--- src/rtl/axi4_lite_pkg.sv ---
// ============================================================================
// Module      : axi4_lite_pkg
// Description : Shared AXI4-Lite types and response codes for the master
//               engine and the slave BFM.
// Revision    : 1.0 - initial release
// ============================================================================
`default_nettype none

package axi4_lite_pkg;

    typedef enum logic [2:0] {
        ST_IDLE         = 3'd0,
        ST_WR_ADDR_DATA = 3'd1,
        ST_WR_RESP      = 3'd2,
        ST_RD_ADDR      = 3'd3,
        ST_RD_DATA      = 3'd4,
        ST_RSP          = 3'd5
    } axi_mst_state_e;

    localparam logic [1:0] AXI_RESP_OKAY   = 2'b00;
    localparam logic [1:0] AXI_RESP_EXOKAY = 2'b01;
    localparam logic [1:0] AXI_RESP_SLVERR = 2'b10;
    localparam logic [1:0] AXI_RESP_DECERR = 2'b11;

    // Reported on rsp_resp when the watchdog abandons a transaction.
    localparam logic [1:0] AXI_RESP_TIMEOUT = 2'b11;

endpackage

`default_nettype wire

--- src/rtl/axi4_lite_master_engine.sv ---
// ============================================================================
// Module      : axi4_lite_master_engine
// Description : Single-outstanding AXI4-Lite master turning cmd_* requests
//               into bus transactions and returning rsp_* completions.
//               Optional watchdog enabled by AXI4L_MST_TIMEOUT_EN.
// Revision    : 1.0 - initial release
// ============================================================================
`default_nettype none

module axi4_lite_master_engine
    import axi4_lite_pkg::*;
#(
    parameter logic [2:0]  AXPROT         = 3'b000,
    parameter logic [3:0]  AXCACHE        = 4'b0000,
    parameter int unsigned TIMEOUT_CYCLES = 1024
) (
    input  logic        aclk,
    input  logic        aresetn,
    // command port
    input  logic        cmd_valid,
    output logic        cmd_ready,
    input  logic        cmd_write,
    input  logic [31:0] cmd_addr,
    input  logic [31:0] cmd_wdata,
    input  logic [3:0]  cmd_wstrb,
    // response port
    output logic        rsp_valid,
    input  logic        rsp_ready,
    output logic        rsp_write,
    output logic [31:0] rsp_rdata,
    output logic [1:0]  rsp_resp,
    output logic        timeout_err,
    // AXI4-Lite master
    output logic [31:0] m_awaddr,
    output logic [3:0]  m_awcache,
    output logic [2:0]  m_awprot,
    output logic        m_awvalid,
    input  logic        m_awready,
    output logic [31:0] m_wdata,
    output logic [3:0]  m_wstrb,
    output logic        m_wvalid,
    input  logic        m_wready,
    input  logic [1:0]  m_bresp,
    input  logic        m_bvalid,
    output logic        m_bready,
    output logic [31:0] m_araddr,
    output logic [3:0]  m_arcache,
    output logic [2:0]  m_arprot,
    output logic        m_arvalid,
    input  logic        m_arready,
    input  logic [31:0] m_rdata,
    input  logic [1:0]  m_rresp,
    input  logic        m_rvalid,
    output logic        m_rready
);

    axi_mst_state_e r_state, w_state_next;

    logic        r_cmd_ready, w_cmd_ready_next;
    logic [31:0] r_awaddr,    w_awaddr_next;
    logic        r_awvalid,   w_awvalid_next;
    logic [31:0] r_wdata,     w_wdata_next;
    logic [3:0]  r_wstrb,     w_wstrb_next;
    logic        r_wvalid,    w_wvalid_next;
    logic        r_bready,    w_bready_next;
    logic [31:0] r_araddr,    w_araddr_next;
    logic        r_arvalid,   w_arvalid_next;
    logic        r_rready,    w_rready_next;
    logic        r_rsp_valid, w_rsp_valid_next;
    logic        r_rsp_write, w_rsp_write_next;
    logic [31:0] r_rsp_rdata, w_rsp_rdata_next;
    logic [1:0]  r_rsp_resp,  w_rsp_resp_next;
    logic        r_aw_done,   w_aw_done_next;
    logic        r_w_done,    w_w_done_next;

    logic w_aw_hs, w_w_hs;

    assign w_aw_hs = r_awvalid & m_awready;
    assign w_w_hs  = r_wvalid  & m_wready;

`ifdef AXI4L_MST_TIMEOUT_EN
    localparam int CNT_W = $clog2(TIMEOUT_CYCLES + 1);

    logic [CNT_W-1:0] r_wait_cnt, w_wait_cnt_next;
    logic             r_timeout_err, w_timeout_err_next;
    logic             w_in_wait;

    assign w_in_wait = (r_state == ST_WR_ADDR_DATA) || (r_state == ST_WR_RESP) ||
                       (r_state == ST_RD_ADDR)      || (r_state == ST_RD_DATA);
`endif

    always_comb begin
        w_state_next     = r_state;
        w_cmd_ready_next = r_cmd_ready;
        w_awaddr_next    = r_awaddr;
        w_awvalid_next   = r_awvalid;
        w_wdata_next     = r_wdata;
        w_wstrb_next     = r_wstrb;
        w_wvalid_next    = r_wvalid;
        w_bready_next    = r_bready;
        w_araddr_next    = r_araddr;
        w_arvalid_next   = r_arvalid;
        w_rready_next    = r_rready;
        w_rsp_valid_next = r_rsp_valid;
        w_rsp_write_next = r_rsp_write;
        w_rsp_rdata_next = r_rsp_rdata;
        w_rsp_resp_next  = r_rsp_resp;
        w_aw_done_next   = r_aw_done;
        w_w_done_next    = r_w_done;

        case (r_state)
            ST_IDLE: begin
                w_cmd_ready_next = 1'b1;
                if (cmd_valid && r_cmd_ready) begin
                    w_cmd_ready_next = 1'b0;
                    if (cmd_write) begin
                        w_awaddr_next  = cmd_addr;
                        w_wdata_next   = cmd_wdata;
                        w_wstrb_next   = cmd_wstrb;
                        w_awvalid_next = 1'b1;
                        w_wvalid_next  = 1'b1;
                        w_state_next   = ST_WR_ADDR_DATA;
                    end else begin
                        w_araddr_next  = cmd_addr;
                        w_arvalid_next = 1'b1;
                        w_state_next   = ST_RD_ADDR;
                    end
                end
            end
            ST_WR_ADDR_DATA: begin
                // AW and W complete independently, possibly in the same cycle.
                if (w_aw_hs) begin
                    w_awvalid_next = 1'b0;
                    w_aw_done_next = 1'b1;
                end
                if (w_w_hs) begin
                    w_wvalid_next = 1'b0;
                    w_w_done_next = 1'b1;
                end
                if ((r_aw_done || w_aw_hs) && (r_w_done || w_w_hs)) begin
                    w_aw_done_next = 1'b0;
                    w_w_done_next  = 1'b0;
                    w_bready_next  = 1'b1;
                    w_state_next   = ST_WR_RESP;
                end
            end
            ST_WR_RESP: begin
                if (m_bvalid && r_bready) begin
                    w_bready_next    = 1'b0;
                    w_rsp_valid_next = 1'b1;
                    w_rsp_write_next = 1'b1;
                    w_rsp_rdata_next = 32'd0;
                    w_rsp_resp_next  = m_bresp;
                    w_state_next     = ST_RSP;
                end
            end
            ST_RD_ADDR: begin
                if (r_arvalid && m_arready) begin
                    w_arvalid_next = 1'b0;
                    w_rready_next  = 1'b1;
                    w_state_next   = ST_RD_DATA;
                end
            end
            ST_RD_DATA: begin
                if (m_rvalid && r_rready) begin
                    w_rready_next    = 1'b0;
                    w_rsp_valid_next = 1'b1;
                    w_rsp_write_next = 1'b0;
                    w_rsp_rdata_next = m_rdata;
                    w_rsp_resp_next  = m_rresp;
                    w_state_next     = ST_RSP;
                end
            end
            ST_RSP: begin
                if (rsp_ready) begin
                    w_rsp_valid_next = 1'b0;
                    w_cmd_ready_next = 1'b1;
                    w_state_next     = ST_IDLE;
                end
            end
            default: begin
                w_state_next = ST_IDLE;
            end
        endcase

`ifdef AXI4L_MST_TIMEOUT_EN
        // Counter restarts whenever the state changes; a handshake completing
        // on the expiry cycle takes priority over the watchdog.
        w_wait_cnt_next    = '0;
        w_timeout_err_next = r_timeout_err;
        if (w_in_wait && (w_state_next == r_state)) begin
            if (r_wait_cnt == CNT_W'(TIMEOUT_CYCLES - 1)) begin
                w_awvalid_next     = 1'b0;
                w_wvalid_next      = 1'b0;
                w_bready_next      = 1'b0;
                w_arvalid_next     = 1'b0;
                w_rready_next      = 1'b0;
                w_aw_done_next     = 1'b0;
                w_w_done_next      = 1'b0;
                w_rsp_valid_next   = 1'b1;
                w_rsp_write_next   = (r_state == ST_WR_ADDR_DATA) || (r_state == ST_WR_RESP);
                w_rsp_rdata_next   = 32'd0;
                w_rsp_resp_next    = AXI_RESP_TIMEOUT;
                w_timeout_err_next = 1'b1;
                w_state_next       = ST_RSP;
            end else begin
                w_wait_cnt_next = r_wait_cnt + 1'b1;
            end
        end
`endif
    end

    always_ff @(posedge aclk) begin
        if (!aresetn) begin
            r_state     <= ST_IDLE;
            r_cmd_ready <= 1'b0;
            r_awaddr    <= 32'd0;
            r_awvalid   <= 1'b0;
            r_wdata     <= 32'd0;
            r_wstrb     <= 4'd0;
            r_wvalid    <= 1'b0;
            r_bready    <= 1'b0;
            r_araddr    <= 32'd0;
            r_arvalid   <= 1'b0;
            r_rready    <= 1'b0;
            r_rsp_valid <= 1'b0;
            r_rsp_write <= 1'b0;
            r_rsp_rdata <= 32'd0;
            r_rsp_resp  <= 2'd0;
            r_aw_done   <= 1'b0;
            r_w_done    <= 1'b0;
        end else begin
            r_state     <= w_state_next;
            r_cmd_ready <= w_cmd_ready_next;
            r_awaddr    <= w_awaddr_next;
            r_awvalid   <= w_awvalid_next;
            r_wdata     <= w_wdata_next;
            r_wstrb     <= w_wstrb_next;
            r_wvalid    <= w_wvalid_next;
            r_bready    <= w_bready_next;
            r_araddr    <= w_araddr_next;
            r_arvalid   <= w_arvalid_next;
            r_rready    <= w_rready_next;
            r_rsp_valid <= w_rsp_valid_next;
            r_rsp_write <= w_rsp_write_next;
            r_rsp_rdata <= w_rsp_rdata_next;
            r_rsp_resp  <= w_rsp_resp_next;
            r_aw_done   <= w_aw_done_next;
            r_w_done    <= w_w_done_next;
        end
    end

`ifdef AXI4L_MST_TIMEOUT_EN
    always_ff @(posedge aclk) begin
        if (!aresetn) begin
            r_wait_cnt    <= '0;
            r_timeout_err <= 1'b0;
        end else begin
            r_wait_cnt    <= w_wait_cnt_next;
            r_timeout_err <= w_timeout_err_next;
        end
    end

    assign timeout_err = r_timeout_err;
`else
    assign timeout_err = 1'b0;
`endif

    assign cmd_ready = r_cmd_ready;
    assign rsp_valid = r_rsp_valid;
    assign rsp_write = r_rsp_write;
    assign rsp_rdata = r_rsp_rdata;
    assign rsp_resp  = r_rsp_resp;

    assign m_awaddr  = r_awaddr;
    assign m_awcache = AXCACHE;
    assign m_awprot  = AXPROT;
    assign m_awvalid = r_awvalid;
    assign m_wdata   = r_wdata;
    assign m_wstrb   = r_wstrb;
    assign m_wvalid  = r_wvalid;
    assign m_bready  = r_bready;
    assign m_araddr  = r_araddr;
    assign m_arcache = AXCACHE;
    assign m_arprot  = AXPROT;
    assign m_arvalid = r_arvalid;
    assign m_rready  = r_rready;

endmodule

`default_nettype wire

--- config.mk ---
export PLATFORM = ihp-sg13g2
export DESIGN_NAME = axi4_lite_master_engine
export DESIGN_NICKNAME = d
export VERILOG_FILES = /design/src/rtl/axi4_lite_pkg.sv /design/src/rtl/axi4_lite_master_engine.sv
export SDC_FILE = /design/constraint.sdc
export NUM_CORES = 1
export LEC_CHECK = 0
export ABC_AREA = 1
export BUFFER_PORTS_ARGS = -buffer_cell sg13g2_buf_4
export CAP_MARGIN = 20
export CORE_ASPECT_RATIO = 1.5
export CORE_MARGIN = 20
export CORE_UTILIZATION = 54
export DETAILED_ROUTE_END_ITERATION = 6
export PLACE_DENSITY = 0.87
export SLEW_MARGIN = 25
export SYNTH_ARGS = -nofsm -noshare
export SYNTH_HDL_FRONTEND = slang
export SYNTH_SLANG_ARGS = --single-unit
export TNS_END_PERCENT = 50
--- constraint.sdc ---
create_clock -name aclk -period 2.6 [get_ports aclk]
set_input_delay 0.52 -clock aclk [delete_from_list [all_inputs] [get_ports aclk]]
set_output_delay 0.52 -clock aclk [all_outputs]
set_load 0.005 [all_outputs]
# Word level (Yosys, flattened, before mapping)
# Index checks and enable logic that the tools add are counted.
[op_classes] bitwise=3 reduce_logical=30 n_eq_ne=15 mux=42
[ops] operator="32-bit 2-to-1 mux" n=2
[ops] operator="32-bit case mux with 2 select lines" n=1
[ops] operator="1-bit 2-to-1 mux" n=20
[ops] operator="2-bit != test (second input constant)" n=10
[ops] operator="3-bit 2-to-1 mux" n=6
[ops] operator="3-bit case mux with 6 select lines" n=1
[ops] operator="4-bit AND reduction" n=4
[ops] operator="2-bit nonzero test" n=8
[ops] operator="3-bit AND reduction" n=5
[ops] operator="1-bit case mux with 2 select lines" n=7
[ops] operator="3-bit by 2-bit equality test with 1-bit output (second input constant)" n=2
[ops] operator="3-bit equality test (second input constant)" n=2
[ops] operator="2-bit 2-to-1 mux" n=3
[ops] operator="2-bit AND reduction" n=3
[ops] operator="6-bit AND reduction" n=1
[ops] operator="1-bit logical AND" n=5
[ops] operator="2-bit case mux with 2 select lines" n=1
[ops] operator="3-bit by 1-bit equality test with 1-bit output (second input constant)" n=1
[ops] operator="3-bit zero test" n=1
[ops] operator="1-bit case mux with 3 select lines" n=1
[ops] operator="3-bit nonzero test" n=1
[ops] operator="1-bit bitwise AND" n=2
[ops] operator="1-bit logical OR" n=2
[ops] operator="1-bit NOT" n=1
[word_totals] ff_bits=147 word_cells=107 in_bits=114 output_inout_bits=157

# Depth between registers and ports, before layout
# Gate-level depths: netlist (run 1).
[logic_depth] ltp_word=5 mapped_depth=10 ltp_nobuf=9

# Worst setup path after synthesis (run 1)
# No wires, ideal clock.
[synth_timing] kind="input port to flip-flop" start="input cmd_valid" end="register r_awaddr[10] (netlist: m_awaddr[10])" setup_time_ps=124 t_required_ps=2476 arrival_time_ps=1147 path_buffers=3 cell_stages=9 setup_slack_ps=1329 cell_sequence="nand2_1 nor2_1 nand2_1 buf_2 inv_4 buf_8 buf_8 o21ai_1 a21oi_1"
[synth_between] elab_chain_cells=2
[synth_lines] element="start, declared" line="axi4_lite_master_engine.sv:20" rtl="input logic cmd_valid,"
[synth_lines] element="1-bit logical AND" line="axi4_lite_master_engine.sv:114" rtl="if (cmd_valid && r_cmd_ready) begin"
[synth_lines] element="3-bit AND reduction (no line)"
[synth_lines] element="end signal, assigned" line="axi4_lite_master_engine.sv:235" rtl="r_awaddr <= w_awaddr_next;"
[synth_lines] element="end, declared" line="axi4_lite_master_engine.sv:60" rtl="logic [31:0] r_awaddr, w_awaddr_next;"
# Every way passes these cells.
# A chain may end at the register's enable or synchronous reset.

# Worst setup path in the final report (run 1)
[layout_timing] start="register r_state[2]" end="register r_wdata[8] (netlist: m_wdata[8])"
[layout_between] elab_chain_cells=2
[layout_lines] element="start, declared" line="axi4_lite_master_engine.sv:57" rtl="axi_mst_state_e r_state, w_state_next;"
[layout_lines] element="start signal, assigned" line="axi4_lite_master_engine.sv:233" rtl="r_state <= w_state_next;"
[layout_lines] element="3-bit zero test" line="axi4_lite_master_engine.sv:111" rtl="case (r_state)"
[layout_lines] element="3-bit AND reduction (no line)"
[layout_lines] element="end signal, assigned" line="axi4_lite_master_engine.sv:237" rtl="r_wdata <= w_wdata_next;"
[layout_lines] element="end, declared" line="axi4_lite_master_engine.sv:62" rtl="logic [31:0] r_wdata, w_wdata_next;"
# Every way passes these cells.

==> results.sh, run 1 <==
export IMPL_reg2reg_from="r_state[2]$_SDFFE_PN0P_"
export IMPL_routabilityCongestion=0.619
export IMPL_cts_hold_buf=0
export IMPL_synth_warnings=1
export IMPL_cts_buffers_inserted=49
export IMPL_ys_seq_area_share_pct=59.0
export IMPL_setup_violations=0
export IMPL_wl_per_cell_um=27.3
export IMPL_rsz0062_at_grt="no"
export IMPL_die_y_um=224
export IMPL_cpMaxStageDelayCell="dfrbpq_1"
export IMPL_die_w_um=163
export IMPL_fin_util_pct=82.5
export IMPL_finalHoldViolCount=0
export IMPL_crit_cells=7
export IMPL_final_net_count=1257
export IMPL_cts_sinks=147
export IMPL_drive_gt1_share_pct=35.6
export IMPL_cts_setup_buffers=0
export IMPL_num_vias=6021
export IMPL_num_antenna_cells=0
export IMPL_critPathMaxStageDelay_ns=0.29
export IMPL_cts_root_buf="buf_8"
export IMPL_skew_ns=0.00634
export IMPL_min_path_type="reg2reg"
export IMPL_worst_slack_ns=0.967
export IMPL_port_buffers=255
export IMPL_critPathTopFamily="buffers and inverters"
export IMPL_crit_end="m_wdata[8]$_SDFFE_PN0P_"
export IMPL_setup_tns_ns=0
export IMPL_grt_pass1_wl_mm=46.8
export IMPL_tightest_slew_ns=0.293
export IMPL_crit_buf_inv=3
export IMPL_area_growth_pct=50.2
export IMPL_fp_coreArea_um2=22200
export IMPL_r2r_worst_path_cells=7
export IMPL_ios=271
export IMPL_crit_type="reg2reg"
export IMPL_taps=0
export IMPL_place_area_um2=16800
export IMPL_antenna_found_initial=0
export IMPL_post_route_min_period_ns=1.63
export IMPL_cts_clk_slew_worst_paths_ns=0.03
export IMPL_initial_utilization_pct=55.0
export IMPL_die_area_um2=36500
export IMPL_drc=0
export IMPL_post_dp_hpwl_mm=23.9
export IMPL_fmax_mhz=612
export IMPL_cp_max_fo=8
export IMPL_maxCapViolations=0
export IMPL_drv_fanout=1
export IMPL_violations="fanout limit"
export IMPL_avgSynthCellArea_um2=18.1
export IMPL_synth_area_um2=12200
export IMPL_grt_usage_pct=11.7
export IMPL_grt_start_max_net_pins=17
export IMPL_viasPerCell=5.22
export IMPL_final_cells=1154
export IMPL_cpMostUsedCell="buf_1"
export IMPL_drv_slew=0
export IMPL_grt_pass1_vias=6135
export IMPL_powerDensity_nw_per_um2=404
export IMPL_ant_nets=0
export IMPL_cts_resized=0
export IMPL_vdd_drop_max_mv=9.67
export IMPL_place_inst=1092
export IMPL_fin_area_um2=18300
export IMPL_nFillCells=796
export IMPL_synth_distinct_cells=24
export IMPL_path_cells="nor3_2 > nand2_1 > buf_1 > buf_1 > buf_1 > o21ai_1 > a21oi_1"
export IMPL_grt_overflow=0
export IMPL_min_period_over_period_pct=62.8
export IMPL_outcome="complete, but fails checks"
export IMPL_worstSkewPairLatency_ns=0.37
export IMPL_drt_iter0_markers=310
export IMPL_crit_required_ns=2.84
export IMPL_cts_tree="done"
export IMPL_row_count=48
export IMPL_end_kind="flop"
export IMPL_dp_slack_ns=0.838
export IMPL_start_kind="flop"
export IMPL_synthCells=675
export IMPL_htree_levels=5
export IMPL_reg2reg_to="m_wdata[8]$_SDFFE_PN0P_"
export IMPL_rrSetupSlack_ns=0.97
export IMPL_ys_seq_elements=147
export IMPL_cts_max_path_buffers=3
export IMPL_first_pass_iters=4
export IMPL_static_leakage_power_nw=421
export IMPL_worst_ep_arrival_time_ns=1.88
export IMPL_wl_mm=31.5
export IMPL_worstSetupStartpoint="r_state[2]$_SDFFE_PN0P_"
export IMPL_slew_headroom_pct=88.3
-- synthesized netlist by cell type --
| cell | count | area (um^2) |
|---|---|---|
| nor3_1 | 8 | 72.6 |
| nor3_2 | 4 | 65.3 |
| nor2b_1 | 3 | 27.2 |
| buf_8 | 9 | 212 |
| nor2_2 | 3 | 32.7 |
| nand3_1 | 9 | 81.6 |
| buf_16 | 5 | 227 |
| nor4_1 | 2 | 21.8 |
| nand2_1 | 23 | 167 |
| tielo | 1 | 7.26 |
| a21oi_2 | 30 | 435 |
| inv_4 | 1 | 10.9 |
| a21oi_1 | 113 | 1030 |
| o21ai_1 | 106 | 962 |
| buf_1 | 34 | 247 |
| nand2b_1 | 2 | 18.1 |
| buf_2 | 14 | 127 |
| inv_8 | 2 | 36.3 |
| nor2_1 | 17 | 123 |
| nand2_2 | 60 | 653 |
| tiehi | 1 | 7.26 |
| inv_2 | 2 | 14.5 |
| dfrbpq_1 | 147 | 7200 |
| inv_1 | 79 | 430 |
-- through the flow --
stage | hold slack [ns] | power, mW
floorplan | 0.270 | 4.32
global placement | 0.277 | 4.73
detailed placement | 0.282 | 4.76
CTS | 0.291 | 7.42
global route | 0.294 | 7.66
finish | 0.292 | 7.40
-- cell usage in the layout (no fill, tap or decap), types with 4 or more instances in the layout --
cell type    n
buf_4      255
a21oi_2     30
nand3_1      9
inv_1       92
o21ai_1    106
nor3_1       8
a21oi_1    113
nor3_2       4
tiehi      147
nor2_1      17
nand2_2     60
buf_16      16
buf_1       59
buf_8       35
nand2_1     23
dfrbpq_1   147
tielo       15
-- area by class of cell --
| class | instances | area (um^2) | area share (%) |
|---|---|---|---|
| multi-input cells | 380 | 3690 | 20.1 |
| inverters | 84 | 492 | 2.68 |
| clock inverters | 13 | 70.8 | 0.386 |
| clock buffers | 49 | 1500 | 8.20 |
| tie cells | 162 | 1180 | 6.41 |
| repair buffers | 319 | 4200 | 22.9 |
| flip-flops and latches | 147 | 7200 | 39.3 |
-- worst reg2reg max path: cells and delay by family (launching register included) --
family,cells,stage delay [ns]
buffers and inverters,3,0.55
and+or+nand+nor,2,0.40
DFF,1,0.29
AOI/OAI and AO/OA,2,0.26
-- logic make-up after synthesis --
group,Yosys count,share of synthesized area [%]
and+or+nand+nor,131,10.3
other,2,0.119
DFF,147,59.0
AOI/OAI and AO/OA,249,19.8
buffers and inverters,146,10.7
-- worst min-delay path by stage --
stage	startpoint	to	slack, ns	cells after the start
floorplan	r_aw_done$_SDFFE_PN0P_	r_aw_done$_SDFFE_PN0P_	0.27	2
global placement	m_wstrb[0]$_SDFFE_PN0P_	m_wstrb[0]$_SDFFE_PN0P_	0.28	2
detailed placement	m_wdata[17]$_SDFFE_PN0P_	m_wdata[17]$_SDFFE_PN0P_	0.28	2
CTS	m_wdata[17]$_SDFFE_PN0P_	m_wdata[17]$_SDFFE_PN0P_	0.29	2
global route	m_rdata[18]	rsp_rdata[18]$_SDFFE_PN0P_	0.29	3
finish	m_wdata[5]$_SDFFE_PN0P_	m_wdata[5]$_SDFFE_PN0P_	0.29	2
-- registers in the layout, indices dropped and copies added, names as in the netlist, 2 cells and up --
register   flops
m_wdata       32
m_awaddr      32
rsp_resp       2
m_wstrb        4
m_araddr      32
r_state        3
rsp_rdata     32
-- power breakdown --
group	internal [mW]	switching, mW
logic	0.550	0.615
clock network	1.84	0.800
registers	3.47	0.135
-- per-layer routing --
layer	global-route usage, %	wire (um)	vias up
Metal5	0	0	-
Metal1	-	-	3105
Metal4	0.147	777	0
Metal2	29.2	16300	2758
Metal3	18.4	14400	158
Power figures use the tool's default switching activity.
==> inputs of run 2 (changes only) <==
--- a/config.mk
+++ b/config.mk
@@ -10,9 +10,9 @@
 export CAP_MARGIN = 20
 export CORE_ASPECT_RATIO = 1.5
 export CORE_MARGIN = 20
-export CORE_UTILIZATION = 54
+export CORE_UTILIZATION = 51
 export DETAILED_ROUTE_END_ITERATION = 6
-export PLACE_DENSITY = 0.87
+export PLACE_DENSITY = 0.83
 export SLEW_MARGIN = 25
 export SYNTH_ARGS = -nofsm -noshare
 export SYNTH_HDL_FRONTEND = slang
==> constraint.sdc (replaced) <==
create_clock -name aclk -period 1.55 [get_ports aclk]
set_input_delay 0.31 -clock aclk [delete_from_list [all_inputs] [get_ports aclk]]
set_output_delay 0.31 -clock aclk [all_outputs]
set_load 0.005 [all_outputs]
==> run 2 against run 1 <==
- the run still ends with fanout limit unresolved
- routed wire length is 1.4% lower
- flip-flop and latch count stayed put
- clock power is 69% higher
- die area is 4.6% higher
- via count is 2.1% lower
- cell area is 0.71% higher
- cell count is 1.4% higher
- largest power group unchanged
==> results.sh, run 2 (synthesized netlist as in run 1, its figures left out) <==
export IMPL_area_growth_pct=51.3
export IMPL_dp_slack_ns=0.0595
export IMPL_min_path_type="in2reg"
export IMPL_worst_slack_ns=0.110
export IMPL_outcome="complete, but fails checks"
export IMPL_nFillCells=915
export IMPL_final_common_cell="buf_4"
export IMPL_grt_pass1_wl_mm=47.0
export IMPL_start_kind="flop"
export IMPL_num_vias=5897
export IMPL_cts_max_path_buffers=3
export IMPL_place_inst=1106
export IMPL_violations="fanout limit"
export IMPL_worstSetupStartpoint="r_state[2]$_SDFFE_PN0P_"
export IMPL_ios=271
export IMPL_maxCapViolations=0
export IMPL_static_leakage_power_nw=471
export IMPL_fp_coreArea_um2=23300
export IMPL_powerDensity_nw_per_um2=675
export IMPL_grt_pass1_vias=6204
export IMPL_cts_buffers_inserted=49
export IMPL_tightest_slew_ns=0.287
export IMPL_cpMostUsedCell="buf_2"
export IMPL_die_area_um2=38200
export IMPL_cts_clk_slew_worst_paths_ns=0.03
export IMPL_row_count=49
export IMPL_cpMaxStageDelayCell="dfrbpq_1"
export IMPL_setup_violations=0
export IMPL_vdd_drop_max_mv=11.3
export IMPL_reg2reg_from="r_state[2]$_SDFFE_PN0P_"
export IMPL_taps=0
export IMPL_first_pass_iters=4
export IMPL_worst_ep_arrival_time_ns=1.66
export IMPL_routabilityCongestion=0.625
export IMPL_drv_slew=0
export IMPL_grt_overflow=0
export IMPL_fmax_mhz=694
export IMPL_crit_type="reg2reg"
export IMPL_r2r_worst_path_cells=8
export IMPL_post_route_min_period_ns=1.44
export IMPL_cts_hold_buf=0
export IMPL_path_cells="nor3_2 > inv_1 > nor3_2 > buf_2 > buf_2 > buf_2 > o21ai_1 > a21oi_1"
export IMPL_post_dp_hpwl_mm=24.5
export IMPL_min_period_over_period_pct=92.9
export IMPL_skew_ns=0.00736
export IMPL_cts_sinks=147
export IMPL_initial_utilization_pct=52.4
export IMPL_mostFrequentLayoutCells="buf_4, dfrbpq_1, tiehi"
export IMPL_wl_per_cell_um=26.6
export IMPL_drive_gt1_share_pct=36.4
export IMPL_viasPerCell=5.04
export IMPL_final_net_count=1273
export IMPL_slew_headroom_pct=88.6
export IMPL_crit_required_ns=1.77
export IMPL_die_y_um=229
export IMPL_multi_input_area_um2=3690
export IMPL_cts_tree="done"
export IMPL_grt_usage_pct=11.1
export IMPL_finalHoldViolCount=0
export IMPL_grt_start_max_net_pins=17
export IMPL_die_w_um=166
export IMPL_htree_levels=5
export IMPL_antenna_found_initial=0
export IMPL_drv_fanout=1
export IMPL_hold_depth=3
export IMPL_critPathMaxStageDelay_ns=0.29
export IMPL_hold_start="m_rdata[10]"
export IMPL_regArea_um2=7200
export IMPL_rrSetupSlack_ns=0.11
export IMPL_cts_root_buf="buf_8"
export IMPL_wl_mm=31.1
export IMPL_cp_max_fo=8
export IMPL_finalPower_mw=12.5
export IMPL_rsz0062_at_grt="yes"
export IMPL_ant_nets=0
export IMPL_drt_iter0_markers=336
export IMPL_worstSkewPairLatency_ns=0.37
export IMPL_port_buffers=255
export IMPL_end_kind="flop"
export IMPL_final_cells=1170
export IMPL_drc=0
export IMPL_num_antenna_cells=0
[run 2: where the power goes]
| part | internal (mW) | switching [mW] |
|---|---|---|
| clock network | 3.08 | 1.37 |
| logic | 0.960 | 1.02 |
| registers | 5.81 | 0.228 |
[run 2: what timing repair did]
item / 4_1_cts / 5_1_grt
endpoints found under the hold margin: 0 / 0
pin swaps: 0 / 1
resized for setup: 1 / 0
endpoints found under the setup margin: 1 / 1
setup buffers: 0 / 2
[run 2: per-layer routing]
layer / global-route usage, % / wire length, um / vias to the layer above
Metal4: 0.0603 / 526 / 2
Metal2: 27.6 / 15900 / 2657
Metal3: 18.2 / 14700 / 99
Metal1: - / - / 3139
Metal5: 0 / 8 / -
[run 2: final cells by class]
type | instances | area share (%)
inverters | 84 | 2.66
tie cells | 162 | 6.37
clock inverters | 13 | 0.383
multi-input cells | 380 | 20.0
repair buffers | 335 | 23.5
flip-flops and latches | 147 | 39.0
clock buffers | 49 | 8.15
[run 2: worst paths after layout]
path	end
worst max-delay path	m_araddr[22]$_SDFFE_PN0P_
worst min-delay path	rsp_rdata[10]$_SDFFE_PN0P_
worst max register to register	m_araddr[22]$_SDFFE_PN0P_
worst min register to register	m_wdata[3]$_SDFFE_PN0P_
[run 2: critical path, delay by kind of cell, from the launching register on]
| kind | cells | cell delay [ns] |
|---|---|---|
| AND/OR/NAND/NOR | 2 | 0.28 |
| AO/OA/AOI/OAI | 2 | 0.20 |
| flip-flops | 1 | 0.29 |
| buffers and inverters | 4 | 0.54 |
[run 2: stage by stage]
stage / instance area (um^2) / util (%) / TNS (ns) / hold WS [ns]
global placement: 16900 / 72.4 / 0 / 0.278
global route: 18500 / 79.3 / -0.000971 / 0.0874
finish: 18500 / 79.3 / 0 / 0.113
detailed placement: 16900 / 72.4 / 0 / 0.282
floorplan: 13400 / - / 0 / 0.270
CTS: 18400 / 79.2 / 0 / 0.0936
==> inputs of run 3 (changes only) <==
--- a/config.mk
+++ b/config.mk
@@ -12,7 +12,7 @@
 export CORE_MARGIN = 20
 export CORE_UTILIZATION = 51
 export DETAILED_ROUTE_END_ITERATION = 6
-export PLACE_DENSITY = 0.83
+export PLACE_DENSITY = 0.8
 export SLEW_MARGIN = 25
 export SYNTH_ARGS = -nofsm -noshare
 export SYNTH_HDL_FRONTEND = slang
==> run 3 against run 2 <==
- the run still ends with fanout limit unresolved
- routed wire length shrank 3.9%
- power decreased by 0.13%
- worst setup slack better by 0.076 ns
- clock skew grew 0.0047 ns
- first-iteration DRC count shrank 23%
- critical path depth fell by 1
- combinational power about the same
- cell count about the same
- utilization grew 0.40 points
- via count fell by 1.3%
- worst hold slack worse by 0.0040 ns
- sequential share of layout area fell by 0.20 points
- critical endpoint is now rsp_rdata[1]$_SDFFE_PN0P_
- highest routed layer unchanged
==> results.sh, run 3 (synthesized netlist as in run 1, its figures left out) <==
export IMPL_outcome="complete, but fails checks"
export IMPL_violations="fanout limit"
export IMPL_crit_buf_inv=2
export IMPL_grt_usage_pct=10.7
export IMPL_antenna_found_initial=0
export IMPL_die_y_um=229
export IMPL_grt_pass1_wl_mm=45.6
export IMPL_whs_ns=0.109
export IMPL_end_kind="flop"
export IMPL_fp_coreArea_um2=23300
export IMPL_worstSkewPairLatency_ns=0.37
export IMPL_critPathMaxStageDelay_ns=0.28
export IMPL_final_common_cell="buf_4"
export IMPL_cts_hold_buf=0
export IMPL_initial_utilization_pct=52.4
export IMPL_row_count=49
export IMPL_cpMaxStageDelayCell="dfrbpq_1"
export IMPL_crit_type="reg2reg"
export IMPL_routabilityCongestion=0.612
export IMPL_area_growth_pct=52.0
export IMPL_viasPerCell=4.97
export IMPL_drc=0
export IMPL_final_net_count=1274
export IMPL_powerDensity_nw_per_um2=671
export IMPL_wl_per_cell_um=25.5
export IMPL_critPathTopFamily="simple AND/OR/NAND/NOR gates"
export IMPL_post_dp_hpwl_mm=24.4
export IMPL_path_cells="inv_1 > nand3_1 > nand2_2 > nor2_2 > buf_1 > nand2_1 > a21oi_2"
export IMPL_finalHoldViolCount=0
export IMPL_hold_start="m_rdata[30]"
export IMPL_fin_area_um2=18600
export IMPL_rsz0062_at_grt="no"
export IMPL_r2r_worst_path_cells=7
export IMPL_drt_metal2_wl_mm=15.2
export IMPL_cp_max_fo=8
export IMPL_port_buffers=255
export IMPL_wl_metal3_mm=14.1
export IMPL_start_kind="flop"
export IMPL_finalPower_mw=12.5
export IMPL_place_area_um2=17000
export IMPL_drv_fanout=1
export IMPL_mostFrequentLayoutCells="buf_4, dfrbpq_1, tiehi"
export IMPL_cts_root_buf="buf_8"
export IMPL_worst_ep_arrival_time_ns=1.60
export IMPL_wl_metal4_um=528
export IMPL_htree_levels=5
export IMPL_first_pass_iters=4
export IMPL_setup_tns_ns=0
export IMPL_rrSetupSlack_ns=0.19
export IMPL_die_w_um=166
export IMPL_skew_ns=0.0120
export IMPL_min_path_type="in2reg"
export IMPL_drive_gt1_share_pct=36.6
export IMPL_grt_pass1_vias=6094
export IMPL_cts_resized=0
export IMPL_cts_max_path_buffers=3
export IMPL_setup_violations=0
export IMPL_reg2reg_from="r_state[0]$_SDFFE_PN0P_"
export IMPL_vdd_drop_max_mv=10.9
export IMPL_fmax_mhz=733
export IMPL_die_area_um2=38200
export IMPL_reg2reg_to="rsp_rdata[1]$_SDFFE_PN0P_"
export IMPL_drt_iter0_markers=259
export IMPL_fin_util_pct=79.7
export IMPL_num_antenna_cells=0
export IMPL_taps=0
export IMPL_grt_overflow=0
export IMPL_wl_mm=29.9
export IMPL_holdPathEnd="rsp_rdata[30]$_SDFFE_PN0P_"
export IMPL_grt_start_max_net_pins=17
export IMPL_hold_depth=3
export IMPL_cts_setup_buffers=0
export IMPL_ios=271
export IMPL_cts_sinks=147
export IMPL_min_period_over_period_pct=88.0
export IMPL_cts_tree="done"
export IMPL_drv_slew=0
export IMPL_cts_buffers_inserted=49
export IMPL_tightest_slew_ns=0.252
export IMPL_num_vias=5822
export IMPL_crit_required_ns=1.78
export IMPL_cts_clk_slew_worst_paths_ns=0.03
export IMPL_slew_headroom_pct=89.9
export IMPL_maxCapViolations=0
export IMPL_ant_nets=0
export IMPL_static_leakage_power_nw=466
export IMPL_post_route_min_period_ns=1.36
## run 3: cell count changes in the layout (fill, tap and decap cells not counted)
cell	before	now
buf_4	258	257
buf_2	17	15
buf_1	60	58
buf_8	33	39
## run 3: cell type report
| type | count | area [um^2] |
|---|---|---|
| Clock inverter | 13 | 70.8 |
| Tie cell | 162 | 1180 |
| Inverter | 84 | 492 |
| Multi-Input combinational cell | 380 | 3690 |
| Timing Repair Buffer | 336 | 4430 |
| Clock buffer | 49 | 1500 |
| Sequential cell | 147 | 7200 |
| Fill cell | 942 | 4740 |
## run 3: per-stage QoR
stage	worst slack, ns	cells
after floorplan	0.460	835
after global placement	0.232	1109
after detailed placement	0.210	1109
after CTS	0.182	1171
after global routing	0.0510	1171
final	0.186	1171
## run 3: worst register-to-register path, stage delays in order, from the launching register on
cell and delay, ns:
dfrbpq_1 0.28, inv_1 0.15, nand3_1 0.11, nand2_2 0.09
nor2_2 0.16, buf_1 0.26, nand2_1 0.11, a21oi_2 0.08
## run 3: worst max-delay path by stage
stage / cells after the start / slack [ns] / endpoint / start
after floorplan: 9 / 0.46 / rsp_rdata[10]$_SDFFE_PN0P_ / r_state[2]$_SDFFE_PN0P_
after global placement: 8 / 0.23 / rsp_rdata[25]$_SDFFE_PN0P_ / r_state[1]$_SDFFE_PN0P_
after detailed placement: 7 / 0.21 / m_awaddr[4]$_SDFFE_PN0P_ / r_state[2]$_SDFFE_PN0P_
after CTS: 7 / 0.18 / m_awaddr[3]$_SDFFE_PN0P_ / r_state[2]$_SDFFE_PN0P_
after global routing: 6 / 0.05 / m_wdata[7]$_SDFFE_PN0P_ / r_state[2]$_SDFFE_PN0P_
final: 7 / 0.19 / rsp_rdata[1]$_SDFFE_PN0P_ / r_state[0]$_SDFFE_PN0P_
## run 3: layer usage
metal	up-vias	GRT usage, %	part of all wire (%)
Metal1	3146	-	-
Metal2	2570	26.4	51
Metal3	104	17.6	47
Metal4	2	0	1.8
Metal5	-	0	0.013
## run 3: power by group
| part | total, mW | internal (mW) | switching (mW) |
|---|---|---|---|
| combinational | 2.01 | 0.988 | 1.02 |
| clock | 4.41 | 3.08 | 1.33 |
| sequential | 6.03 | 5.81 | 0.220 |
